==> src/rtl/rv32_pipe_pkg.sv <==
// Shared RV32 pipeline types: datapath width, the canonical NOP and the
// instruction/PC pair that travels from fetch to decode.
package rv32_pipe_pkg;

    localparam int XLEN = 32;
    localparam logic [31:0] NOP_INS = 32'h0000_0013;

    typedef struct packed {
        logic [31:0]     instr;
        logic [XLEN-1:0] pc;
    } fetch_entry_t;

endpackage

==> src/rtl/ifid_entry_fifo.sv <==
// DEPTH-entry FIFO of fetch_entry_t with a registered head slot,
// synchronous clear and an occupancy count one bit wider than the pointers.
module ifid_entry_fifo
    import rv32_pipe_pkg::*;
#(
    parameter int DEPTH = 2
) (
    input  logic                   clk,
    input  logic                   reset,
    input  logic                   push,
    input  fetch_entry_t           push_entry,
    input  logic                   pop,
    input  logic                   clear,
    output fetch_entry_t           head,
    output logic [$clog2(DEPTH):0] count
);

    localparam int PW = $clog2(DEPTH);

    fetch_entry_t  mem [DEPTH];
    logic [PW-1:0] rd_ptr;
    logic [PW-1:0] wr_ptr;

    // Pointers wrap naturally because DEPTH is a power of two.
    always_ff @(posedge clk or negedge reset) begin
        if (!reset) begin
            rd_ptr <= '0;
            wr_ptr <= '0;
            count  <= '0;
        end else if (clear) begin
            rd_ptr <= '0;
            wr_ptr <= '0;
            count  <= '0;
        end else begin
            if (push) wr_ptr <= wr_ptr + 1'b1;
            if (pop)  rd_ptr <= rd_ptr + 1'b1;
            if (push && !pop)      count <= count + 1'b1;
            else if (pop && !push) count <= count - 1'b1;
        end
    end

    always_ff @(posedge clk) begin
        if (push && !clear) mem[wr_ptr] <= push_entry;
    end

    assign head = mem[rd_ptr];

endmodule

==> src/rtl/if_id_fetch_buffer.sv <==
// IF->ID decoupling buffer: pairs imem data with its fetch PC, buffers DEPTH
// entries for decode. Optional perf counters under IF_ID_PERF_EN.
module if_id_fetch_buffer #(
    parameter int          XLEN    = rv32_pipe_pkg::XLEN,
    parameter int          DEPTH   = 2,
    parameter logic [31:0] NOP_INS = rv32_pipe_pkg::NOP_INS
) (
    input  logic            clk,
    input  logic            reset,
    input  logic            fetch_req,
    input  logic [XLEN-1:0] fetch_pc,
    output logic            fetch_ready,
    input  logic [31:0]     imem_instr,
    input  logic            flush,
    output logic            id_valid,
    input  logic            id_ready,
    output logic [31:0]     id_instr,
    output logic [XLEN-1:0] id_pc,
    output logic [XLEN-1:0] id_pc_plus4,
    output logic            id_misalign
`ifdef IF_ID_PERF_EN
    ,
    output logic [31:0]     perf_stall_cyc,
    output logic [31:0]     perf_flush_cnt
`endif
);

    import rv32_pipe_pkg::*;

    localparam int CW = $clog2(DEPTH) + 1;
    localparam int OW = CW + 1;

    logic            inflight;
    logic [XLEN-1:0] pc_q;
    logic [XLEN-1:0] last_pc;
    logic [CW-1:0]   count;
    logic [OW-1:0]   occupancy;
    logic            push;
    logic            pop;
    logic            fetch_fire;
    fetch_entry_t    head;
    fetch_entry_t    push_entry;

    // An in-flight return landing in a flush cycle is stale and must be dropped.
    assign push       = inflight & ~flush;
    assign pop        = id_valid & id_ready;
    assign occupancy  = OW'(count) + OW'(inflight) - OW'(pop);
    assign fetch_ready = flush | (occupancy < OW'(DEPTH));
    assign fetch_fire = fetch_req & fetch_ready;
    assign push_entry = '{instr: imem_instr, pc: pc_q};

    ifid_entry_fifo #(
        .DEPTH (DEPTH)
    ) u_fifo (
        .clk        (clk),
        .reset      (reset),
        .push       (push),
        .push_entry (push_entry),
        .pop        (pop),
        .clear      (flush),
        .head       (head),
        .count      (count)
    );

    // last_pc keeps id_pc stable once the buffer drains.
    always_ff @(posedge clk or negedge reset) begin
        if (!reset) begin
            inflight <= 1'b0;
            pc_q     <= '0;
            last_pc  <= '0;
        end else begin
            inflight <= fetch_fire;
            if (fetch_fire) pc_q    <= fetch_pc;
            if (id_valid)   last_pc <= head.pc;
        end
    end

    assign id_valid    = (count != '0);
    assign id_instr    = id_valid ? head.instr : NOP_INS;
    assign id_pc       = id_valid ? head.pc : last_pc;
    assign id_pc_plus4 = id_pc + XLEN'(4);
    assign id_misalign = id_valid & (id_pc[1:0] != 2'b00);

`ifdef IF_ID_PERF_EN
    always_ff @(posedge clk or negedge reset) begin
        if (!reset) begin
            perf_stall_cyc <= '0;
            perf_flush_cnt <= '0;
        end else begin
            if (fetch_req && !fetch_ready && perf_stall_cyc != '1)
                perf_stall_cyc <= perf_stall_cyc + 1'b1;
            if (flush && perf_flush_cnt != '1)
                perf_flush_cnt <= perf_flush_cnt + 1'b1;
        end
    end
`else
`endif

endmodule

==> config.mk <==
export PLATFORM = ihp-sg13g2
export DESIGN_NAME = if_id_fetch_buffer
export DESIGN_NICKNAME = d
export VERILOG_FILES = /design/src/rtl/rv32_pipe_pkg.sv /design/src/rtl/ifid_entry_fifo.sv /design/src/rtl/if_id_fetch_buffer.sv
export SDC_FILE = /design/constraint.sdc
export NUM_CORES = 1
export LEC_CHECK = 0
export ABC_AREA = 1
export BUFFER_PORTS_ARGS = -buffer_cell sg13g2_buf_4
export CELL_PAD_IN_SITES_DETAIL_PLACEMENT = 1
export CELL_PAD_IN_SITES_GLOBAL_PLACEMENT = 1
export CORE_MARGIN = 20
export CORE_UTILIZATION = 40
export CTS_BUF_LIST = sg13g2_buf_16
export DETAILED_ROUTE_END_ITERATION = 8
export GPL_TIMING_DRIVEN = 0
export MAX_ROUTING_LAYER = Metal4
export PLACE_DENSITY_LB_ADDON = 0.1
export SLEW_MARGIN = 20
export SYNTH_ARGS = -nofsm -noshare
export SYNTH_HDL_FRONTEND = slang
export SYNTH_SLANG_ARGS = --single-unit
export TNS_END_PERCENT = 100
==> constraint.sdc <==
create_clock -name clk -period 2.4 [get_ports clk]
set_input_delay 0.24 -clock clk [delete_from_list [all_inputs] [get_ports clk]]
set_output_delay 0.24 -clock clk [all_outputs]
set_load 0.02 [all_outputs]
==> results.md, run 1 <==
- Most instantiated cells after synthesis: dfrbpq_1, nand2_1, o21ai_1, inv_1, a21oi_1
- Synth top area cells: dfrbpq_1, o21ai_1, nand2_1
- TAP cells: 0
- Worst r2r src: u_fifo.count[0]
- Die area: 57,800 sq um
- Clock Tree Buf Depth: 3
- Max-fanout violation count: 1
- Startpoint types: register
- Status: finished with violations
- Slew Limit Headroom: 88.3%
- DRT iter0 DRCs: 334
- Final period utilization: 116%
- Yosys cell types: 24
- Via density: 5.33
- Synth Register Bits: 197
- Worst-path clk slew: 0.02 ns
- Critical path capture point type: output port
- Power Internal: 11.5 mW
- Synth top area share: 60.1%
- Crit path arrival time: 2.55 ns
- CP most frequent cell: buf_8
- Via count: 7,856
- Count leader, synth: dfrbpq_1
- DP HPWL: 30.8 mm
- Seq/Total Area, Yosys: 60.1%
- GPL Wtd Cong: 0.660
- Reg power frac: 41.5%
- Worst Skew: 0.00697 ns
- Max cap viols: 0
- Number of global-route vias before repair: 8,779
- Hold-fix buffers at CTS: 0
- RSZ-0062 raised after global routing: yes
- Largest net degree at the start of global routing: 17
- First-pass GRT wire length: 65.2 mm
- Fin nets: 1,539
- Yosys warnings: 1
- CTS Root Cell: buf_16
- Setup Crit Path Kind: register to output port
- Top cell type by total area after synthesis: dfrbpq_1
- Final setup vio count: 17
- Gate power share: 32.3%
- R2r endpoint: pc_q[11]
- DRT Wirelength: 42.5 mm
- Crit Path Max Fanout: 5
- # DRC: 0
- Crit path time final: 2.79 ns
- Slew @ Worst Pin: 0.294 ns
- CTS tree: built
- Failing checks: fanout limit, setup timing
- Final WS setup: -0.393 ns
- Clock buffer count from CTS: 49
- Synth Flop Type: dfrbpq_1
- VDD IR max: 16.6 mV
- Register area: 9660 sq um
- Wl on Metal2: 23.7 mm
- IO Pins: 168
- WL/cell: 28.8 um
- Initial antenna violation count: 0
- Slowest CP cell: dfrbpq_2
- Core ar.: 39,300 sq um
- Metal3 WL post-DR: 18.2 mm
- Worst skew pair latency: 0.29 ns
- Final hold slack: 0.129 ns
- Min-delay worst type: input port to register
- Grt ovf: 0
- Required time of the critical path: 2.16 ns
- Filler cell count: 2,537
- # H-tree levels: 5
- DRT Pass-1 Iters: 4
- Sequence of cells on the critical path: nor2_2 > buf_8 > buf_16 > buf_8 > buf_1 > a21oi_1 > a22oi_1 > buf_2 > nand4_1 > buf_4 > nor3_2 > nand4_1 > buf_2 > nor3_2 > nand4_1 > buf_2 > nor3_2 > buf_8 > nand3_1 > nand2_1 > nand2_2 > buf_8
- Rows: 52
- Util after Layout: 59.4%
- Mean Syn Cell Area: 16.3 sq um
- Reg2Reg Setup Slack: 0.41 ns
- Max incr delay on CP: 0.18 ns
- Final hold vios: 0
- Leakage: 1050 nW
- Crit path to: id_pc_plus4[31]
- Family with the most delay on the worst path: simple AND/OR/NAND/NOR gates
- Critical path launch point: u_fifo.count[0]
- Post-route antenna net violation count: 0
- Reg2reg path depth: 14
- CTS Sinks: 197
- IO buf count: 167
- Starting Density: 40.8%
- # diodes: 0
- Share of layout cells above drive strength 1: 20.6%
- Switch Pwr: 4.36 mW
- Area growth from synthesis to layout: 45.6%
- Mapped Cells: 987
- Sw frac: 27.5%
- Synthesized cell area: 16,100 sq um
- Critical path depth: 22
- Die X: 240 um
- WP buf/inv: 10
- Clk pwr share: 26.2%
- Tot GR Track Use: 13.6%
- DR WL Metal4: 572 um
- PD cells: 678 nW/um^2
- Highest Clock Rate: 358 MHz
- Die Span Y: 240 um
- Area of the multi-input gates: 5150 sq um
- Fin. max-slew vios: 0
worst min path at each step:
stage | start | to | slack (ns) | cells after the start
2_1_floorplan | u_fifo.mem[0][0] | u_fifo.mem[0][0] | 0.27 | 2
3_3_place_gp | u_fifo.mem[0][18] | u_fifo.mem[0][18] | 0.28 | 2
3_5_place_dp | u_fifo.mem[0][27] | u_fifo.mem[0][27] | 0.28 | 2
4_1_cts | fetch_pc[5] | pc_q[5] | 0.1 | 3
5_1_grt | fetch_pc[18] | pc_q[18] | 0.10 | 3
6_report | fetch_pc[17] | pc_q[17] | 0.13 | 3
placed cells by master (no fill, tap or decap), types with 24 or more instances in the layout:
cell type,instances
a21oi_1,93
a22oi_1,26
buf_1,153
buf_16,55
buf_4,171
buf_8,24
dfrbpq_1,194
inv_1,142
nand2_1,178
nor2_1,36
o21ai_1,167
tiehi,128
registers in the layout, indices dropped and copies added (netlist names):
| signal | count |
|---|---|
| pc_q | 32 |
| u_fifo.wr_ptr | 1 |
| u_fifo.mem | 128 |
| last_pc | 32 |
| inflight | 1 |
| u_fifo.count | 2 |
| u_fifo.rd_ptr | 1 |
worst register-to-register path: stages (launching register included):
cell      delay, ns
dfrbpq_2       0.18
nor2_2         0.04
buf_8          0.08
buf_16         0.07
inv_8          0.03
buf_16         0.06
buf_1          0.10
nand4_1        0.28
nand2_1        0.17
buf_1          0.13
buf_1          0.18
buf_1          0.17
buf_1          0.22
nor2_1         0.07
a21oi_1        0.07
kinds of logic (layout without fill, tap and decap cells):
group                     count (synthesis)  after routing  synth area share, %
AOI/OAI and AO/OA                       293            293                 16.9
and+or+nand+nor                         274            274                 13.3
buffers and inverters                   206            566                 8.24
DFF                                     197            197                 60.1
xor gates and xnor gates                 16             16                 1.45
other                                     1            128               0.0452
per-layer routing:
layer   up-vias  track usage, %  part of all wire, %
Metal2     3599            25.3                   56
Metal1     4195               -                    -
Metal3       62            15.2                   43
Metal4        0          0.0226                  1.3
Metal5        -               -                    0
layout make-up:
class,instances,area share (%)
Sequential cell,197,41.3
Multi-Input combinational cell,583,22.0
Timing Repair Buffer,305,16.9
Clock buffer,49,9.51
Tie cell,128,3.97
Inverter,140,3.45
Buffer,66,2.74
Clock inverter,6,0.140
power by group through the flow:
stage	clock (mW)	combinational, mW	sequential [mW]
after global placement	0	4.24	6.56
after global routing	4.31	5.66	6.66
final	4.16	5.12	6.58
after detailed placement	0	4.44	6.59
after CTS	4.17	5.10	6.57
after floorplan	0	2.38	6.48
stage by stage:
step	instance area (sq um)	TNS, ns	instances	power [mW]	setup WS (ns)
final	23400	-4.20	1474	15.9	-0.393
after global routing	23400	-7.91	1474	16.6	-0.644
after CTS	23400	-6.56	1496	15.8	-0.472
after detailed placement	20000	-30.23	1353	11.0	-1.31
after global placement	19400	-6.59	1281	10.8	-0.838
after floorplan	17000	-0.146	1114	8.86	-0.0841
repair_timing:
item,4_1_cts,5_1_grt
setup buffers,95,9
gates resized for setup,87,25
pin swaps,25,16
setup endpoints to repair,82,52
No activity file was read; power rests on OpenSTA's default activity.
==> run 2: changes to the inputs <==
--- a/config.mk
+++ b/config.mk
@@ -9,6 +9,7 @@
 export BUFFER_PORTS_ARGS = -buffer_cell sg13g2_buf_4
 export CELL_PAD_IN_SITES_DETAIL_PLACEMENT = 1
 export CELL_PAD_IN_SITES_GLOBAL_PLACEMENT = 1
+export CORE_ASPECT_RATIO = 1.4
 export CORE_MARGIN = 20
 export CORE_UTILIZATION = 40
 export CTS_BUF_LIST = sg13g2_buf_16
==> run 2 against run 1 <==
Against the previous run:
- the run still ends with fanout limit, setup timing unresolved
- critical path type unchanged
- highest routed layer unchanged
- power is 0.64% higher
- clock-buffer cell count is the same
- design area grew 0.59%
- largest cell class unchanged
==> results.md, run 2 (synthesis gave the netlist of run 1 again) <==
- CTS Root Cell: buf_16
- Sequence of cells on the critical path: buf_16 > buf_8 > inv_8 > nand2_2 > nand2_2 > nand2_2 > nand2_2 > nand2_2 > nor3_2 > nand4_1 > buf_2 > nor3_2 > nand4_1 > buf_4 > nor3_2 > nand4_1 > buf_2 > nor3_2 > nand3_1 > nand2_1 > nand2_2 > buf_8
- Slowest CP cell: dfrbpq_2
- Metal3 WL post-DR: 17.1 mm (-5.9%)
- Failing checks: fanout limit, setup timing
- Crit path time final: 2.81 ns (+0.0125 ns)
- Family with the most delay on the worst path: simple AND/OR/NAND/NOR gates
- Leakage: 1060 nW (+1.0%)
- VDD IR max: 12.8 mV (-23%)
- Min-delay worst type: input port to register
- Most frequent cells in the layout: dfrbpq_1, nand2_1, buf_4
- Hold path depth: 3 (unchanged)
- Via density: 5.37 (+0.82%)
- Clock buffer count from CTS: 49 (unchanged)
- CP most frequent cell: nand2_2
- Initial antenna violation count: 0 (unchanged)
- Starting Density: 40.5% (-0.26 points)
- IO buf count: 167 (unchanged)
- CTS tree: built
- Max incr delay on CP: 0.19 ns (about the same)
- Final period utilization: 117% (+0.52 points)
- Die X: 209 um (-13%)
- Area growth from synthesis to layout: 46.5%
- Die area: 58,000 sq um (+0.40%)
- DRT iter0 DRCs: 315 (-5.7%)
- TAP cells: 0 (unchanged)
- Setup Crit Path Kind: register to output port
- Tot GR Track Use: 14.0% (+0.40 points)
- Worst Skew: 0.00627 ns (-0.000705 ns)
- # H-tree levels: 5 (unchanged)
- Critical path capture point type: output port
- Max cap viols: 0 (unchanged)
- Fin nets: 1,548 (+0.58%)
- # DRC: 0 (unchanged)
- WP buf/inv: 7 (-3)
- Clock Tree Buf Depth: 3 (unchanged)
- Final WS setup: -0.406 ns (-0.0125 ns)
- GPL Wtd Cong: 0.664 (+0.61%)
- Worst skew pair latency: 0.29 ns (about the same)
- Slew @ Worst Pin: 0.324 ns (+0.0302 ns)
- Grt ovf: 0 (unchanged)
- Final Instance Area: 23,500 sq um (+0.59%)
- Worst-path clk slew: 0.02 ns (about the same)
- RSZ-0062 raised after global routing: yes
- Final hold slack: 0.123 ns (-0.00653 ns)
- DR WL Metal4: 454 um (-21%)
- Slew Limit Headroom: 87.1% (-1.2 points)
- DRT Pass-1 Iters: 4 (unchanged)
- IO Pins: 168 (unchanged)
- Final setup vio count: 17 (unchanged)
- Hold-fix buffers at CTS: 0 (unchanged)
- Max reg flops: 128 (unchanged)
- Critical path depth: 22 (unchanged)
- Fin. max-slew vios: 0 (unchanged)
- DP HPWL: 31.6 mm (+2.6%)
- Post-route antenna net violation count: 0 (unchanged)
- PD cells: 678 nW/um^2 (about the same)
- Filler cell count: 2,568 (+1.2%)
- Highest Clock Rate: 356 MHz (-0.45%)
- Top flop regs: u_fifo.mem x128, last_pc x32, pc_q x32
- WL/cell: 28.8 um (-0.12%)
- Largest Register: u_fifo.mem
- Commonest non-fill, non-tap cell in the layout: dfrbpq_1
- # diodes: 0 (unchanged)
- Reg2reg path depth: 13 (-1)
- Wl on Metal2: 25.1 mm (+5.9%)
- Crit Path Max Fanout: 8 (+3)
- Core ar.: 39,600 sq um (+0.65%)
- Final hold vios: 0 (unchanged)
- Crit path arrival time: 2.57 ns (+0.02 ns)
- Die Span Y: 277 um (+15%)
- Cell Area, Placed: 20,000 sq um (about the same)
- Rows: 62 (+19%)
- DRT Wirelength: 42.7 mm (+0.49%)
- Startpoint types: register
- Largest net degree at the start of global routing: 17 (unchanged)
- Status: finished with violations
- Number of global-route vias before repair: 8,894 (+1.3%)
- Via count: 7,969 (+1.4%)
- Share of layout cells above drive strength 1: 20.5% (-0.13 points)
- CTS Sinks: 197 (unchanged)
- Required time of the critical path: 2.16 ns (about the same)
- Setup TNS: -4.43 ns (-0.235 ns)
- Max-fanout violation count: 1 (unchanged)
- First-pass GRT wire length: 65.7 mm (+0.82%)
[run 2: cell types whose count changed in the layout (fill, tap and decap cells not counted), moves of 2 or more]
| cell | previous run | this run |
|---|---|---|
| buf_8 | 24 | 26 |
| nor2_2 | 5 | 7 |
| buf_1 | 153 | 159 |
| a21oi_1 | 93 | 96 |
| a21oi_2 | 6 | 3 |
| buf_16 | 55 | 57 |
| nor2_1 | 36 | 34 |
[run 2: report_power, final]
part / internal, mW / total, mW / switching, mW
Clock: 2.96 / 4.14 / 1.18
Sequential: 6.20 / 6.57 / 0.374
Combinational: 2.44 / 5.24 / 2.80
Total: 11.6 / 16.0 / 4.36
[run 2: worst paths after layout]
| path | from | endpoint | slack (ns) |
|---|---|---|---|
| min in group asynchronous | reset | u_fifo.wr_ptr | 0.43 |
| worst max register to register | u_fifo.count[1] | pc_q[14] | 0.54 |
| worst min register to register | u_fifo.mem[0][60] | u_fifo.mem[0][60] | 0.28 |
| max in group asynchronous | reset | pc_q[29] | 1.32 |
| worst max-delay path | u_fifo.rd_ptr | id_pc_plus4[31] | -0.41 |
| worst min-delay path | fetch_pc[8] | pc_q[8] | 0.12 |
[run 2: worst register-to-register path, delay by kind of cell, from the launching register on]
| kind | cells | stage delay, ns |
|---|---|---|
| buf+inv | 8 | 1.01 |
| flops | 1 | 0.19 |
| compound gates | 1 | 0.08 |
| simple gates | 4 | 0.46 |
[run 2: per-layer routing]
metal | vias to the layer above | track usage (%) | share of wire, %
Metal5 | - | - | 0
Metal4 | 0 | 0.108 | 1.1
Metal3 | 58 | 14.2 | 40
Metal2 | 3679 | 27.7 | 59
Metal1 | 4232 | - | -
[run 2: area by class of cell]
class,count,area [sq um],area share (%)
clock buffer,49,2220,9.45
timing repair buffer,314,4050,17.2
tie,128,929,3.95
inverter,140,789,3.36
multi-input combinational,583,5140,21.8
clock inverter,6,32.7,0.139
sequential,197,9660,41.1
buffer,66,700,2.98
[run 2: what timing repair did]
| item | CTS | global route |
|---|---|---|
| setup endpoints to repair | 84 | 42 |
| gates resized for setup | 90 | 35 |
| pin swaps | 23 | 22 |
| setup buffers | 94 | 13 |
[run 2: stage by stage]
step | setup WS, ns | total power, mW | instances | util, %
floorplan | -0.0841 | 8.86 | 1114 | -
CTS | -0.478 | 15.9 | 1500 | 59.3
global route | -0.649 | 16.7 | 1483 | 59.4
finish | -0.406 | 16.0 | 1483 | 59.4
detailed placement | -1.36 | 11.1 | 1352 | 50.4
global placement | -0.874 | 10.8 | 1281 | 49.1
==> run 3: changes to the inputs <==
--- a/config.mk
+++ b/config.mk
@@ -10,13 +10,13 @@
 export CELL_PAD_IN_SITES_DETAIL_PLACEMENT = 1
 export CELL_PAD_IN_SITES_GLOBAL_PLACEMENT = 1
 export CORE_ASPECT_RATIO = 1.4
-export CORE_MARGIN = 20
-export CORE_UTILIZATION = 40
+export CORE_MARGIN = 35
+export CORE_UTILIZATION = 44
 export CTS_BUF_LIST = sg13g2_buf_16
 export DETAILED_ROUTE_END_ITERATION = 8
 export GPL_TIMING_DRIVEN = 0
 export MAX_ROUTING_LAYER = Metal4
-export PLACE_DENSITY_LB_ADDON = 0.1
+export PLACE_DENSITY = 0.81
 export SLEW_MARGIN = 20
 export SYNTH_ARGS = -nofsm -noshare
 export SYNTH_HDL_FRONTEND = slang
==> constraint.sdc (replaced) <==
create_clock -name clk -period 2.95 [get_ports clk]
set_input_delay 0.295 -clock clk [delete_from_list [all_inputs] [get_ports clk]]
set_output_delay 0.295 -clock clk [all_outputs]
set_load 0.02 [all_outputs]
==> run 3 against run 2 <==
Against the previous run:
- the flow still finishes with violations (fanout limit, setup timing)
- global-route usage fell by 1.3 points
- worst hold slack improved by 0.060 ns
- sequential cell count did not move
- critical path depth did not move
- largest cell class unchanged
- die area rose by 18%
- first-iteration DRC count rose by 64%
- power fell by 19%
- non-clock buffer count did not move
- setup slack improved by 0.40 ns
- design area fell by 2.2%
==> results.md, run 3 (synthesis gave the netlist of run 1 again) <==
- Status: finished with violations
- Failing checks: fanout limit, setup timing
- Initial antenna violation count: 0 (unchanged)
- Number of global-route vias before repair: 8,705 (-2.1%)
- # DRC: 0 (unchanged)
- WP buf/inv: 9 (+2)
- Clk pwr share: 26.3% (+0.3 points)
- Rows: 59 (-4.8%)
- Top flop regs: u_fifo.mem x128, last_pc x32, pc_q x32
- Reg power frac: 41.6% (+0.4 points)
- Util after Layout: 64.0% (+4.6 points)
- # diodes: 0 (unchanged)
- Area growth from synthesis to layout: 43.3%
- Worst-path clk slew: 0.02 ns (about the same)
- Max incr delay on CP: 0.19 ns (about the same)
- GPL Wtd Cong: 0.668 (+0.60%)
- Sequence of cells on the critical path: buf_16 > buf_8 > inv_8 > nand2_2 > nand2_1 > nand2_1 > nand2_2 > nand2_2 > nor3_2 > buf_1 > nand4_1 > nor3_2 > nand4_1 > buf_2 > nor3_2 > nand4_1 > buf_2 > buf_4 > buf_8 > nor2_2 > xor2_1 > buf_4
- Reg2reg path depth: 15 (+2)
- Most frequent cells in the layout: dfrbpq_1, buf_1, nand2_1
- Family with the most delay on the worst path: simple AND/OR/NAND/NOR gates
- Leakage: 835 nW (-21%)
- Finished Layout Cells: 1,482 (-0.067%)
- Min-delay worst type: input port to register
- DP HPWL: 35.1 mm (+11%)
- Most Crowded Layer GR: Metal2
- Largest Register: u_fifo.mem
- Fin. max-slew vios: 0 (unchanged)
- Dpl cells: 1,352 (unchanged)
- Worst r2r src: u_fifo.count[1]
- Register area: 9660 sq um (unchanged)
- Final WS setup: -0.00135 ns (+0.404 ns)
- Startpoint types: register
- Clock buffer count from CTS: 49 (unchanged)
- Min-Delay Endpoint: pc_q[6]
- Die area: 68,500 sq um (+18%)
- Core ar.: 36,000 sq um (-9.2%)
- Setup TNS: -0.00135 ns (+4.43 ns)
- Switch Pwr: 3.68 mW (-16%)
- DRT Wirelength: 48.4 mm (+13%)
- Required time of the critical path: 2.65 ns (+0.49 ns)
- Gate power share: 32.1% (-0.7 points)
- DRT iter0 DRCs: 518 (+64%)
- Hold-fix buffers at CTS: 0 (unchanged)
- Highest Clock Rate: 339 MHz
- Setup Crit Path Kind: register to output port
- Power Internal: 9.21 mW (-21%)
- Via density: 5.65 (+5.2%)
- VDD IR max: 9.57 mV (-25%)
- Final period utilization: 100%
- Final setup vio count: 1 (-16)
- Crit path time final: 2.95 ns
- Final hold vios: 0 (unchanged)
- # H-tree levels: 5 (unchanged)
- Worst Skew: 0.00910 ns (+0.00283 ns)
- Tot GR Track Use: 12.8% (-1.3 points)
- Share of layout cells above drive strength 1: 18.4% (-2.1 points)
- CTS Sinks: 197 (unchanged)
- Clock Tree Buf Depth: 3 (unchanged)
- Worst skew pair latency: 0.29 ns (about the same)
- Max-fanout violation count: 1 (unchanged)
- Metal4 Use GR: 0.446% (+0.34 points)
- Area of the multi-input gates: 5110 sq um (-0.49%)
- Critical path capture point type: output port
- Via count: 8,374 (+5.1%)
- Reg2Reg Setup Slack: 0.89 ns (+0.35 ns)
- Die X: 231 um (+11%)
- Starting Density: 44.6% (+4.1 points)
- Max reg flops: 128 (unchanged)
- Metal2 Use GR: 25.7% (-2.0 points)
- Final hold slack: 0.183 ns (+0.0600 ns)
- Sw frac: 28.5% (+1.2 points)
- Crit path arrival time: 2.66 ns (+0.09 ns)
- Die Span Y: 296 um (+6.8%)
- CTS tree: built
- RSZ-0062 raised after global routing: yes
- Slowest CP cell: dfrbpq_2
- Slew Limit Headroom: 87.0% (about the same)
- Filler cell count: 2,347 (-8.6%)
- Largest net degree at the start of global routing: 17 (unchanged)
- TAP cells: 0 (unchanged)
- Commonest non-fill, non-tap cell in the layout: dfrbpq_1
- Post-route antenna net violation count: 0 (unchanged)
- Global routing usage on Metal3: 12.2% (-2.0 points)
- Max cap viols: 0 (unchanged)
- Fin nets: 1,548 (unchanged)
- Slew @ Worst Pin: 0.325 ns (+0.000535 ns)
- Hold path depth: 3 (unchanged)
- Grt ovf: 0 (unchanged)
- First-pass GRT wire length: 71.3 mm (+8.5%)
- PD cells: 560 nW/um^2 (-17%)
- WL/cell: 32.7 um (+13%)
- Startpoint of the worst hold path: fetch_pc[6]
- DRT Pass-1 Iters: 5 (+1)
- R2r endpoint: last_pc[28]
- IO Pins: 168 (unchanged)
- IO buf count: 167 (unchanged)
- Crit Path Max Fanout: 8 (unchanged)
- Tot Pwr: 12.9 mW (-19%)
- CTS Root Cell: buf_16
## run 3: how the worst max path moves through the flow
stage | start | to | cells past startpoint
2_1_floorplan | u_fifo.rd_ptr | id_pc_plus4[31] | 14
3_3_place_gp | u_fifo.rd_ptr | id_pc_plus4[31] | 16
3_5_place_dp | u_fifo.count[1] | id_pc_plus4[31] | 18
4_1_cts | u_fifo.count[1] | id_pc_plus4[31] | 19
5_1_grt | u_fifo.rd_ptr | id_pc_plus4[26] | 22
6_report | u_fifo.rd_ptr | id_pc_plus4[26] | 22
## run 3: cell type report
type | instances | share of cell area, %
Multi-Input combinational cell | 583 | 22.2
Buffer | 66 | 2.35
Tie cell | 128 | 4.04
Timing Repair Buffer | 314 | 16.2
Clock buffer | 49 | 9.66
Clock inverter | 5 | 0.118
Sequential cell | 197 | 42.0
Inverter | 140 | 3.43
## run 3: repair_timing
action | CTS | global route
hold endpoints to repair | 0 | 0
endpoints found under the setup margin | 59 | 40
resized for setup | 24 | 29
pin swaps | 17 | 18
setup buffers | 70 | 21
## run 3: per-stage QoR
stage | setup WS, ns | instance area, sq um
after floorplan | 0.400 | 17000
after global placement | -0.224 | 19400
after detailed placement | -0.720 | 19900
after CTS | 0.0113 | 22800
after global routing | -0.226 | 23000
final | -0.00135 | 23000
## run 3: metal layers
layer / wire [um] / share of wire, % / vias to the layer above
Metal1: - / - / 4199
Metal2: 28600 / 59 / 3971
Metal3: 18000 / 37 / 204
Metal4: 1790 / 3.7 / 0
Metal5: 0 / 0 / -
## run 3: tightest hold or removal path, cell delays in order
cell,delay [ns]
buf_4,0.06
nor2_1,0.06
a21oi_1,0.03
## run 3: power groups by stage
| stage | combinational (mW) | sequential (mW) | clock, mW |
|---|---|---|---|
| 6_report | 4.13 | 5.37 | 3.39 |
| 5_1_grt | 4.55 | 5.43 | 3.51 |
| 4_1_cts | 3.98 | 5.35 | 3.38 |
| 3_5_place_dp | 3.70 | 5.37 | 0 |
| 3_3_place_gp | 3.49 | 5.33 | 0 |
| 2_1_floorplan | 1.93 | 5.27 | 0 |
